`config.mk`:
```
export PLATFORM = ihp-sg13g2
export DESIGN_NAME = onchip_mem_s2_arbiter
export DESIGN_NICKNAME = d
export VERILOG_FILES = /design/src/rtl/onchip_mem_s2_arbiter.sv
export SDC_FILE = /design/constraint.sdc
export NUM_CORES = 1
export LEC_CHECK = 0
export BUFFER_PORTS_ARGS = -buffer_cell sg13g2_buf_4
export CORE_MARGIN = 20
export CORE_UTILIZATION = 37
export CTS_CLUSTER_SIZE = 8
export DETAILED_ROUTE_END_ITERATION = 7
export PLACE_DENSITY = 0.6
export RECOVER_POWER = 50
export SLEW_MARGIN = 5
export SYNTH_ARGS = -nofsm -noshare
export SYNTH_HDL_FRONTEND = slang
export SYNTH_SLANG_ARGS = --single-unit
```
`constraint.sdc`:
```
create_clock -name clk_clk -period 1.5 [get_ports clk_clk]
set_clock_uncertainty 0.05 [all_clocks]
set_input_delay 0.075 -clock clk_clk [delete_from_list [all_inputs] [get_ports clk_clk]]
set_output_delay 0.075 -clock clk_clk [all_outputs]
set_load 0.05 [all_outputs]
```
`src/rtl/onchip_mem_s2_arbiter.sv`:
```
// rtl/onchip_mem_s2_arbiter.sv - two-requester arbiter onto a single-port on-chip memory
// Tie-break: fixed priority (rq0 wins) by default; round-robin when ARB_ROUND_ROBIN_EN is defined.
module onchip_mem_s2_arbiter #(
  parameter int ADDR_W       = 15,
  parameter int DATA_W       = 32,
  parameter int READ_LATENCY = 1
) (
  input  logic                  clk_clk,
  input  logic                  reset_reset_n,

  input  logic                  rq0_valid,
  input  logic                  rq0_write,
  input  logic [ADDR_W-1:0]     rq0_addr,
  input  logic [DATA_W-1:0]     rq0_wdata,
  input  logic [DATA_W/8-1:0]   rq0_byteen,
  output logic                  rq0_ready,
  output logic                  rq0_rvalid,
  output logic [DATA_W-1:0]     rq0_rdata,

  input  logic                  rq1_valid,
  input  logic                  rq1_write,
  input  logic [ADDR_W-1:0]     rq1_addr,
  input  logic [DATA_W-1:0]     rq1_wdata,
  input  logic [DATA_W/8-1:0]   rq1_byteen,
  output logic                  rq1_ready,
  output logic                  rq1_rvalid,
  output logic [DATA_W-1:0]     rq1_rdata,

  output logic [ADDR_W-1:0]     mem_address,
  output logic                  mem_chipselect,
  output logic                  mem_clken,
  output logic                  mem_write,
  output logic [DATA_W-1:0]     mem_writedata,
  output logic [DATA_W/8-1:0]   mem_byteenable,
  input  logic [DATA_W-1:0]     mem_readdata
);

  localparam int BE_W = DATA_W / 8;

  logic                    gnt0;
  logic                    gnt1;
  logic                    accept;
  logic                    sel;
  logic                    cmd_write;
  logic [ADDR_W-1:0]       cmd_addr;
  logic [DATA_W-1:0]       cmd_wdata;
  logic [BE_W-1:0]         cmd_byteen;
  logic                    issue_id;
  logic [READ_LATENCY-1:0] tag_valid;
  logic [READ_LATENCY-1:0] tag_id;

`ifdef ARB_ROUND_ROBIN_EN
  logic last_gnt;
`endif

  // mem_clken doubles as the "out of reset" flag, so no grant is issued while reset is sampled.
  always_comb begin
    gnt0 = 1'b0;
    gnt1 = 1'b0;
    if (mem_clken) begin
      if (rq0_valid && rq1_valid) begin
`ifdef ARB_ROUND_ROBIN_EN
        gnt0 = last_gnt;
        gnt1 = !last_gnt;
`else
        gnt0 = 1'b1;
`endif
      end else begin
        gnt0 = rq0_valid;
        gnt1 = rq1_valid;
      end
    end
  end

  assign rq0_ready  = gnt0;
  assign rq1_ready  = gnt1;
  assign accept     = gnt0 | gnt1;
  assign sel        = gnt1;
  assign cmd_write  = sel ? rq1_write  : rq0_write;
  assign cmd_addr   = sel ? rq1_addr   : rq0_addr;
  assign cmd_wdata  = sel ? rq1_wdata  : rq0_wdata;
  assign cmd_byteen = sel ? rq1_byteen : rq0_byteen;

  always_ff @(posedge clk_clk) begin
    if (!reset_reset_n) begin
      mem_clken      <= 1'b0;
      mem_chipselect <= 1'b0;
      mem_write      <= 1'b0;
      mem_address    <= '0;
      mem_writedata  <= '0;
      mem_byteenable <= '0;
      issue_id       <= 1'b0;
      tag_valid      <= '0;
      tag_id         <= '0;
      rq0_rvalid     <= 1'b0;
      rq1_rvalid     <= 1'b0;
      rq0_rdata      <= '0;
      rq1_rdata      <= '0;
`ifdef ARB_ROUND_ROBIN_EN
      last_gnt       <= 1'b1;
`endif
    end else begin
      mem_clken      <= 1'b1;
      mem_chipselect <= accept;
      mem_write      <= accept & cmd_write;
      if (accept) begin
        mem_address    <= cmd_addr;
        mem_writedata  <= cmd_wdata;
        mem_byteenable <= cmd_write ? cmd_byteen : {BE_W{1'b1}};
        issue_id       <= sel;
`ifdef ARB_ROUND_ROBIN_EN
        last_gnt       <= sel;
`endif
      end

      // Tag stage i describes the read whose chipselect was i+1 cycles ago.
      tag_valid[0] <= mem_chipselect & ~mem_write;
      tag_id[0]    <= issue_id;
      for (int i = 1; i < READ_LATENCY; i++) begin
        tag_valid[i] <= tag_valid[i-1];
        tag_id[i]    <= tag_id[i-1];
      end

      rq0_rvalid <= tag_valid[READ_LATENCY-1] & ~tag_id[READ_LATENCY-1];
      rq1_rvalid <= tag_valid[READ_LATENCY-1] &  tag_id[READ_LATENCY-1];
      if (tag_valid[READ_LATENCY-1]) begin
        if (tag_id[READ_LATENCY-1]) rq1_rdata <= mem_readdata;
        else                        rq0_rdata <= mem_readdata;
      end
    end
  end

endmodule

```
[Word-level counts from Yosys, hierarchy flattened]
Cells that the tools add are included.
Storage, ports and cells
  bits in registers: 123
  bits in latches: 0
  RAM bits: 0
  memory bits (read-only): 0
  input port bits: 140
  output and inout bits: 122
  logic and storage cells: 33
  memories kept: 0
Operators by class
  add/sub/neg operators: 0
  multipliers: 0
  div/mod/pow operators: 0
  order comparisons: 0
  equality and inequality tests: 0
  shift operators: 0
  muxes and demuxes: 10
  bitwise gates (word level): 7
  reduce and logical (&&, ||, !) cells: 3
Operators by type and width (count)
  two-way mux 32 bit: 1
  two-way mux 15 bit: 1
  two-way mux 4 bit: 2
  two-way mux 1 bit: 6
  AND 1 bit: 4
  AND reduction 2 bit: 2
  NOT 1 bit: 2
  logical AND 1 bit: 1
  bitwise OR 1 bit: 1

[Logic depth before layout (Yosys ltp)]
Gate-level depths: netlist (run 1).
  word-level depth: 5
  gate-level depth with buffers: 7
  gate-level depth less buffers: 3

[Worst setup path after synthesis (run 1)]
OpenSTA, ideal clock, no wires.
  kind: flip-flop to flip-flop
  start: reg mem_clken
  end: reg mem_address[0]
  setup time: 0.127 ns
  data arrival time: 0.928 ns
  setup slack: 0.395 ns
  stages on the path, launching flop included: 8
  path buffers: 4
  path through: dfrbpq_1 -> o21ai_1 -> buf_4 -> or2_1 -> buf_4 -> buf_8 -> buf_8 -> o21ai_1
Between the ends
  word-level cells in the longest chain between the ends: 2
  elaborated cells on any way between the ends: 4
Ends and longest elaborated chain
  start, declared: RTL line 31  | output logic mem_clken,
  start signal, assigned: RTL line 86  | mem_clken <= 1'b0;
  start signal, assigned: RTL line 103  | mem_clken <= 1'b1;
  two-way mux 1 bit: RTL line 60  | if (mem_clken) begin
  two-way mux 15 bit or bitwise OR 1 bit (tied branches): RTL line 80, 77
  end signal, assigned: RTL line 107  | mem_address <= cmd_addr;
  end, declared: RTL line 29  | output logic [ADDR_W-1:0] mem_address,
Several ways; a longest one is shown, not always the timed one.
A chain may end at the register's enable or synchronous reset.

[Final worst setup path (run 1)]
  start: reg mem_clken
  end: reg mem_address[13]
The elaborated chain is that of the path after synthesis.

==> metrics.txt, run 1 <==
CP required 1.68 ns; mux cell area share after synthesis 8.56%; CTS Sinks 123; cell taking the most area after synthesis dfrbpq_1; Root Driver buf_8; commonest non-fill, non-tap cell in the layout buf_1; Hold Crit Endpoint mem_write; clock share of power a little over two fifths; Crit path largest cell delay about 0.40 ns; Hold Path Stages 4; number of global-route vias before repair about 6,700; CP top delay family buffers and inverters; Worst Hold Margin about 0.08 ns; commonest non-fill, non-tap cells in the layout buf_1 (181), buf_4 (147), dlygate4sd3_1 (137); pins over their fanout limit 1; Worst Path Class, Setup reg -> reg; Clk Latency, worst-skew pair 0.36 ns; register bit count reported by yosys 123; simple-gate share of the synthesized area 14.8%; Routed wire per std cell 25.0 um; Power Internal between 8 and 9 mW; CP max stage cell dlygate4sd3_1; CP most frequent cell buf_4; grt ovf 0; effective utilization at floorplan 38.1%; sequential-to-total area share from yosys stat 55.8%; antenna violations before repair 0; Hold Path Class in -> reg; Seq pwr share between 40% and 50%; area grow syn2layout 70.2%; number of port buffers 261; XOR/XNOR share of the synthesized area 0%; FP Rows 44; DR DRC count 0; worst vdd ir ~6 mV; Cell variety after synth 21; n_diodes 0; Core Area 28,300 um^2; top cell type's share of synthesized area 55.8%; pwr dens 549 nW/um^2; Metal4 WL post-DR 379 um; number of cells on the worst reg-to-reg path 7; Cell Area, Synth 10,800 um^2; final number of setup-violating endpoints 0; Data arrival, critical path 1.58 ns; top post-synthesis cells by area dfrbpq_1 (56%), mux2_1 (8.6%), nand3_1 (6.6%); first-pass GRT wire length around 47,000 um; failing checks fanout limit; H-tree depth 5; Setup TNS Final 0 ns; Metal3 wire length 15,300 um; fillers 1,389; total iterations of the first detailed-routing run 4; GR Util All Layers about a tenth; synthesized area per cell 16.9 um^2; NetSw 1.80 mW; r2r endpoint mem_address[13]; TritonCTS clock tree done; HPWL Detailed 23,100 um; DRT iter0 DRCs 210; CP Capture Type register; worst r2r src mem_clken; largest net degree at the start of global routing 17; Metal2 Wirelength 15,200 um; HP Start rq0_write; max frequency 713 MHz; Tcrit/Tclk final between 90 and 100%; Leakage 788 nW; vias per cell a little under 5; Ports 262; WP depth 7; Tap Count 0; startpoint types register; Die H 211 um; Nets 1,374; die width between 200 and 250 um; Max Cap Viol 0; Synth warnings 1; Least-Margin Pin Slew 0.291 ns; WP buf/inv 4; share of layout cells above drive strength 1 around 16%; main combinational cell family by area after synthesis simple AND/OR/NAND/NOR gates; Period minus WS final 1.40 ns; Slew headroom 88.4%; total CTS buffers 49; buffer levels on the longest clock path 3; Comb pwr share 10.6%; total wire length 30,900 um; Max Transition Viols Final 0; CP Max Fanout 7; Final Wtd Congestion 0.614; Hold Vio Cnt, Final 0; die footprint between 40,000 and 50,000 um^2; reg-to-reg slack, setup between 0.09 and 0.1 ns; sw frac 17.8%; clock slew at reported path FFs 0.02 ns; Mapped Cells 641; RSZ-0062 raised after global routing false; status finished, violations left; via count 6,054; post-route ant nets 0; post-synthesis compound-gate area fraction 10.1%; worst path cell trace nand3b_1 > buf_4 > buf_4 > buf_2 > mux2_1 > dlygate4sd3_1 > o21ai_1
metal layers:
metal | vias to the layer above | GRT usage, % | share of wire [%]
Metal1 | 3237 | - | -
Metal3 | 57 | 16.4 | 50
Metal4 | 2 | 0.149 | 1.2
Metal5 | - | 0 | 0.0097
Metal2 | 2758 | 21.5 | 49
how the worst max path moves through the flow:
stage	start	endpoint	slack, ns
2_1_floorplan	mem_clken	mem_address[0]	0.39
3_3_place_gp	mem_clken	mem_writedata[12]	0.30
3_5_place_dp	mem_clken	mem_writedata[10]	0.25
4_1_cts	mem_clken	mem_writedata[11]	0.04
5_1_grt	mem_clken	mem_address[13]	0.03
6_report	mem_clken	mem_address[13]	0.1
timing repair:
action | CTS | global route
endpoints found under the setup margin | 0 | 9
endpoints found under the hold margin | 117 | 0
setup buffers | 0 | 2
gates resized for setup | 0 | 3
hold buffers | 137 | 0
state kept, by name, indices dropped and copies added (netlist names):
register and count:
mem_write 1, tag_id 1, mem_byteenable 4, rq1_rvalid 1, mem_writedata 32, rq1_rdata 32, mem_address 15, mem_chipselect 1
tag_valid 1, issue_id 1, mem_clken 1, rq0_rvalid 1, rq0_rdata 32
power by group through the flow:
| stage | Combinational, mW | Clock, mW | Sequential, mW |
|---|---|---|---|
| floorplan | 0.292 | 0 | 4.85 |
| global placement | 0.898 | 0 | 4.67 |
| detailed placement | 0.897 | 0 | 4.67 |
| CTS | 1.13 | 4.45 | 4.64 |
| global route | 1.15 | 4.62 | 4.64 |
| finish | 1.07 | 4.39 | 4.64 |
metrics by stage:
step | cells | total power, mW | instance area (um^2) | worst slack, ns | utilization, %
3_5_place_dp | 1044 | 5.57 | 15400 | 0.246 | 54.5
3_3_place_gp | 1044 | 5.57 | 15400 | 0.296 | 54.5
4_1_cts | 1235 | 10.2 | 19200 | 0.0367 | 67.8
5_1_grt | 1237 | 10.4 | 18400 | 0.0279 | 64.9
6_report | 1237 | 10.1 | 18400 | 0.0981 | 64.9
2_1_floorplan | 763 | 5.14 | 11700 | 0.395 | -
Yosys cell counts:
master	instances
inv_4	1
nand2b_1	32
nor2b_2	1
nor2_1	1
a21oi_1	66
buf_2	7
dfrbpq_1	123
inv_1	110
o21ai_1	48
a221oi_1	4
nand3_1	79
and2_1	4
tiehi	1
nand2_1	66
nand3b_1	2
nor3_1	2
or2_1	1
buf_1	22
buf_4	16
mux2_1	51
buf_8	4
layout make-up:
class | instances | area (um^2) | share of cell area, %
Sequential cell | 123 | 6030 | 32.8
Timing Repair Buffer | 469 | 5720 | 31.1
Multi-Input combinational cell | 357 | 3610 | 19.6
Clock buffer | 49 | 1500 | 8.18
Tie cell | 123 | 893 | 4.85
Inverter | 111 | 604 | 3.29
Clock inverter | 5 | 27.2 | 0.148
kinds of logic (layout without fill, tap and decap cells):
kind of cell	after synthesis	count (layout)
AOI/OAI and AO/OA	118	118
buffers and inverters	160	634
DFF	123	123
muxes	51	51
other	1	123
and+or+nand+nor	188	188
worst min-delay path, stage by stage:
cell	delay, ns
buf_4	0.06
nand2_1	0.04
a21oi_1	0.18
and2_1	0.10
Note: power is estimated with default switching activity, not from simulation.
==> run 2: changes to the inputs <==
--- a/config.mk
+++ b/config.mk
@@ -6,11 +6,12 @@
 export NUM_CORES = 1
 export LEC_CHECK = 0
 export BUFFER_PORTS_ARGS = -buffer_cell sg13g2_buf_4
+export CORE_ASPECT_RATIO = 0.9
 export CORE_MARGIN = 20
-export CORE_UTILIZATION = 37
+export CORE_UTILIZATION = 54
 export CTS_CLUSTER_SIZE = 8
 export DETAILED_ROUTE_END_ITERATION = 7
-export PLACE_DENSITY = 0.6
+export PLACE_DENSITY = 0.85
 export RECOVER_POWER = 50
 export SLEW_MARGIN = 5
 export SYNTH_ARGS = -nofsm -noshare
==> metrics.txt, run 2 <==
Cell variety after synth 21 (unchanged); sequential-to-total area share from yosys stat 55.8% (unchanged); register bit count reported by yosys 123 (unchanged); Cell Area, Synth 10,800 um^2 (unchanged); most numerous cell in the Yosys netlist dfrbpq_1; HPWL Detailed 24,400 um (+5.5%); top cell type's share of synthesized area 55.8% (unchanged); Synth top cells by count dfrbpq_1 (123), inv_1 (110), nand3_1 (79), a21oi_1 (66), nand2_1 (66); buffer levels on the longest clock path 3 (unchanged); Root Driver buf_8; FP Rows 34 (-23%); Mapped Cells 641 (unchanged); Final Wtd Congestion 0.631 (+2.8%); Most used DFF post-synth dfrbpq_1; post-cts resize count 0 (unchanged); status did not finish; post-CTS setup repair buffer count 0 (unchanged); CTS Sinks 123 (unchanged); number of port buffers 261 (unchanged); synthesized area per cell 16.9 um^2 (unchanged); top post-synthesis cells by area dfrbpq_1 (56%), mux2_1 (8.6%), nand3_1 (6.6%); Failed at 4_1_cts; Hold Buf Count CTS 135 (-1.5%); H-tree depth 5 (unchanged); Post-Place Setup Slack 0.296 ns (+0.0499 ns); cell taking the most area after synthesis dfrbpq_1; Stop Error [ERROR DPL-0038] Utilization greater than 100%, impossible to legalize; die width 189 um (-10%); effective utilization at floorplan 56.5% (+18 points); total CTS buffers 49 (unchanged); Synth warnings 1 (unchanged); Ports 262 (unchanged); Die H 174 um (-17%)
[run 2: kinds of logic after synthesis]
| logic type | after synthesis | synth area share [%] |
|---|---|---|
| buffers and inverters | 160 | 10.7 |
| AOI/OAI and AO/OA | 118 | 10.1 |
| other | 1 | 0.0672 |
| and+or+nand+nor | 188 | 14.8 |
| muxes | 51 | 8.56 |
| DFF | 123 | 55.8 |
[run 2: metrics by stage]
stage	std cells	instance area (um^2)
after floorplan	763	11700
after global placement	1048	15500
after detailed placement	1048	15500
==> run 3: changes to the inputs <==
--- a/config.mk
+++ b/config.mk
@@ -6,12 +6,10 @@
 export NUM_CORES = 1
 export LEC_CHECK = 0
 export BUFFER_PORTS_ARGS = -buffer_cell sg13g2_buf_4
-export CORE_ASPECT_RATIO = 0.9
 export CORE_MARGIN = 20
-export CORE_UTILIZATION = 54
-export CTS_CLUSTER_SIZE = 8
+export CORE_UTILIZATION = 40
 export DETAILED_ROUTE_END_ITERATION = 7
-export PLACE_DENSITY = 0.85
+export PLACE_DENSITY_LB_ADDON = 0.15
 export RECOVER_POWER = 50
 export SLEW_MARGIN = 5
 export SYNTH_ARGS = -nofsm -noshare
==> metrics.txt, run 3 (same netlist as run 1, synthesis figures left out) <==
Data arrival, critical path 1.58 ns; number of port buffers 261 (unchanged); die width 204 um (+8.1%); GR Util All Layers 10.4%; Slew headroom 89.0%; buffer levels on the longest clock path 3 (unchanged); total CTS buffers 49 (unchanged); pwr dens 552 nW/um^2; top flop regs mem_writedata (32), rq0_rdata (32), rq1_rdata (32); Worst Path Class, Setup reg -> reg; post-CTS setup repair buffer count 0 (unchanged); antenna violations before repair 0; CP Capture Type register; failing checks fanout limit; CTS Sinks 123 (unchanged); Ports 262 (unchanged); TritonCTS clock tree done; total wire length 33,100 um; post-route ant nets 0; Clk Latency, worst-skew pair around 0.37 ns; fillers 1,186; Period minus WS final roughly 1.4 ns; die footprint 41,800 um^2; first-pass GRT wire length 48,800 um; pins over their fanout limit 1; grt ovf 0; Tap Count 0; Max Cap Viol 0; commonest non-fill, non-tap cells in the layout buf_1 (180), buf_4 (143), dlygate4sd3_1 (138); via count between 6,000 and 7,000; Die H 204 um (+17%); worst vdd ir 20.9 mV; clock slew at reported path FFs 0.02 ns; FP Rows 42 (+24%); HPWL Detailed 22,700 um (-7.0%); H-tree depth 5 (unchanged); Tcrit/Tclk final between 90% and 100%; CP Max Fanout 8; final number of setup-violating endpoints 0; DRT iter0 DRCs ~290; status finished, violations left; DR DRC count 0; area grow syn2layout 69.9%; Hold Vio Cnt, Final 0; Setup TNS Final 0 ns; largest net degree at the start of global routing 17; share of layout cells above drive strength 1 16.3%; Root Driver buf_8; Core Area approximately 26,000 um^2; fin util 70.5%; vias per cell 5.04; Nets 1,372; RSZ-0062 raised after global routing false; Final Wtd Congestion 0.623 (-1.3%); effective utilization at floorplan 41.5% (-15 points); commonest non-fill, non-tap cell in the layout buf_1; n_diodes 0; total iterations of the first detailed-routing run 4; Least-Margin Pin Slew 0.277 ns; max frequency around 710 MHz; Crit path largest cell delay slightly below 0.4 ns; CP required 1.68 ns; startpoint types register; Leakage between 600 and 700 nW; worst path cell trace nand3b_1 > buf_4 > buf_2 > mux2_1 > dlygate4sd3_1 > o21ai_1; Hold Path Class in -> reg; Routed wire per std cell 26.8 um; CP max stage cell dlygate4sd3_1; number of global-route vias before repair 6,644; Max Transition Viols Final 0
[run 3: path summary, 6_finish.rpt]
kind             start           endpoint  slack, ns  cells past startpoint
max          mem_clken  mem_writedata[23]        0.1                      6
min          rq0_write          mem_write       0.06                      4
min reg2reg  mem_write          tag_valid       0.23                      1
max reg2reg  mem_clken  mem_writedata[23]        0.1                      6
[run 3: through the flow]
step | std cells | instance area, um^2 | hold WS (ns) | power (mW) | worst slack (ns)
after floorplan | 763 | 11700 | 0.0572 | 5.14 | 0.395
after global placement | 1042 | 15400 | 0.198 | 5.56 | 0.366
after detailed placement | 1043 | 15400 | 0.201 | 5.57 | 0.259
after CTS | 1235 | 19200 | 0.0512 | 10.2 | 0.0250
after global routing | 1235 | 18400 | 0.0739 | 10.4 | 0.0281
final | 1235 | 18400 | 0.0611 | 10.1 | 0.0981
[run 3: power by group]
part	switching [mW]	internal, mW	total [mW]
clock	1.25	3.16	4.42
combinational	0.544	0.542	1.09
sequential	0.0415	4.59	4.64
total	1.84	8.30	10.1
[run 3: worst max-delay path, delay by kind of cell, from the launching register on]
kind	cells	cell delay (ns)
buf+inv	3	0.65
flops	1	0.21
compound gates	1	0.08
simple gates	1	0.13
mux	1	0.15
[run 3: metal layers]
metal	share of wire [%]	wire length, um	GRT usage [%]	up-vias
Metal1	-	-	-	3230
Metal3	44	14600	16.1	127
Metal5	0.018	6	0	-
Metal2	53	17500	26.4	2866
Metal4	2.8	937	0.380	2
[run 3: what timing repair did]
item / CTS / global route
endpoints found under the setup margin: 0 / 12
hold buffers: 138 / 0
endpoints found under the hold margin: 117 / 0
resized for setup: 0 / 6
[run 3: layout make-up]
type / count / area [um^2] / share of cell area, %
clock inverters: 5 / 27.2 / 0.148
repair buffers: 467 / 5690 / 31.0
clock buffers: 49 / 1500 / 8.19
inverters: 111 / 604 / 3.29
flip-flops and latches: 123 / 6030 / 32.8
tie cells: 123 / 893 / 4.86
multi-input cells: 357 / 3620 / 19.7
==> run 4: changes to the inputs <==
==> constraint.sdc (replaced) <==
create_clock -name clk_clk -period 1.17 [get_ports clk_clk]
set_clock_uncertainty 0.05 [all_clocks]
set_input_delay 0.0585 -clock clk_clk [delete_from_list [all_inputs] [get_ports clk_clk]]
set_output_delay 0.0585 -clock clk_clk [all_outputs]
set_load 0.05 [all_outputs]
==> metrics.txt, run 4 (same netlist as run 1, synthesis figures left out) <==
CP required 1.06 ns (-0.62 ns); Least-Margin Pin Slew 0.273 ns (-0.00327 ns); Hold Path Class in -> reg; FP Rows 42 (unchanged); Root Driver buf_8; CP Capture Type output port; Max Transition Viols Final 0 (unchanged); CP Max Fanout 6 (-2); Hold Vio Cnt, Final 0 (unchanged); antenna violations before repair 0 (unchanged); worst vdd ir 14.9 mV (-29%); total wire length 32,500 um (-1.7%); H-tree depth 5 (unchanged); Die H 204 um (unchanged); Tcrit/Tclk final 94.1%; Tap Count 0 (unchanged); Metal4 WL post-DR 958 um (+2.2%); CTS Sinks 123 (unchanged); Period minus WS final 1.10 ns; number of port buffers 261 (unchanged); Data arrival, critical path 0.99 ns (-0.59 ns); via count 6,244 (+0.31%); effective utilization at floorplan 41.5% (unchanged); Metal3 wire length 14,500 um (-0.56%); commonest non-fill, non-tap cells in the layout buf_1 (183), buf_4 (146), dlygate4sd3_1 (138); commonest non-fill, non-tap cell in the layout buf_1; max frequency around 900 MHz; buffer levels on the longest clock path 3 (unchanged); RSZ-0062 raised after global routing false; total chip power 13.0 mW (+28%); pwr dens 702 nW/um^2 (+27%); n_diodes 0 (unchanged); DR DRC count 0 (unchanged); Setup TNS Final 0 ns (unchanged); Metal2 Wirelength 17,100 um (-2.8%); final number of setup-violating endpoints 0 (unchanged); startpoint types register; Worst Path Class, Setup reg -> out; status finished, violations left; total iterations of the first detailed-routing run 4 (unchanged); top flop regs mem_writedata (32), rq0_rdata (32), rq1_rdata (32); grt ovf 0 (unchanged); Nets 1,385 (+0.95%); failing checks fanout limit; HPWL Detailed 22,500 um (-1.0%); Clk Latency, worst-skew pair 0.36 ns (about the same); GR Util All Layers 10.3% (-0.15 points); area grow syn2layout 71.4%; share of layout cells above drive strength 1 17.0% (+0.71 points); die width 204 um (unchanged); Ports 262 (unchanged); Leakage 661 nW (+1.4%); TritonCTS clock tree done; Final Wtd Congestion 0.623 (about the same); pins over their fanout limit 1 (unchanged); total CTS buffers 49 (unchanged); die footprint 41,800 um^2 (unchanged); first-pass GRT wire length 48,800 um (about the same); post-route ant nets 0 (unchanged); Routed wire per std cell 26.1 um (-2.7%); Core Area 26,100 um^2 (unchanged); DRT iter0 DRCs 303 (+4.8%); largest net degree at the start of global routing 17 (unchanged); Slew headroom 89.1% (+0.13 points); vias per cell 5.00 (-0.74%); clock slew at reported path FFs 0.02 ns (about the same); number of global-route vias before repair 6,715 (+1.1%); Max Cap Viol 0 (unchanged)
## run 4: changes by cell type in the layout (fill, tap and decap cells not counted)
| cell | previous run | this run |
|---|---|---|
| nand2_1 | 65 | 66 |
| nand2_2 | 1 | 0 |
| inv_2 | 0 | 1 |
| inv_1 | 116 | 114 |
| inv_4 | 0 | 1 |
| buf_8 | 33 | 35 |
| buf_4 | 143 | 146 |
| buf_1 | 180 | 183 |
| buf_2 | 6 | 11 |
## run 4: path summary, 6_finish.rpt
path	from	endpoint	slack [ns]	depth (start not counted)
worst min register to register	mem_write	tag_valid	0.21	1
worst min-delay path	rq1_write	mem_write	0.02	4
worst max-delay path	mem_clken	rq1_ready	0.07	5
worst max register to register	mem_clken	mem_writedata[26]	0.08	5
## run 4: area by class of cell
cell class / instances / area, um^2
Fill cell: 1097 / 7540
Tie cell: 123 / 893
Sequential cell: 123 / 6030
Inverter: 111 / 611
Multi-Input combinational cell: 357 / 3610
Clock inverter: 5 / 27.2
Clock buffer: 49 / 1500
Timing Repair Buffer: 480 / 5850
## run 4: critical path, stage by stage (launching register included)
cell      delay (ns)
dfrbpq_2        0.20
nand3b_1        0.11
buf_2           0.12
buf_8           0.08
inv_2           0.03
buf_8           0.08
## run 4: per-layer routing
metal   up-vias  track usage (%)  part of all wire [%]
Metal1     3258                -                     -
Metal2     2855             25.5                    52
Metal3      129             16.3                    45
Metal4        2            0.486                   2.9
Metal5        -                0                0.0092
## run 4: per-stage QoR
| stage | hold WS [ns] | utilization (%) | instance area [um^2] | std cells | setup WS [ns] |
|---|---|---|---|---|---|
| 2_1_floorplan | 0.0407 | - | 11700 | 763 | 0.0649 |
| 3_3_place_gp | 0.184 | 59.5 | 15500 | 1049 | 0.128 |
| 3_5_place_dp | 0.189 | 59.5 | 15500 | 1049 | 0.102 |
| 4_1_cts | 0.0121 | 74.2 | 19300 | 1242 | 0.00708 |
| 5_1_grt | 0.0352 | 71.1 | 18500 | 1248 | 0.00555 |
| 6_report | 0.0160 | 71.1 | 18500 | 1248 | 0.0691 |
## run 4: power by group
part | internal [mW] | switching (mW)
Combinational | 0.698 | 0.702
Sequential | 5.89 | 0.0527
Clock | 4.06 | 1.60
Total | 10.6 | 2.36
## run 4: timing repair
action,in CTS,in global routing
setup buffers,1,6
resized for setup,4,1
hold buffers,138,0
setup endpoints to repair,1,1
endpoints found under the hold margin,119,0
pin swaps,1,1
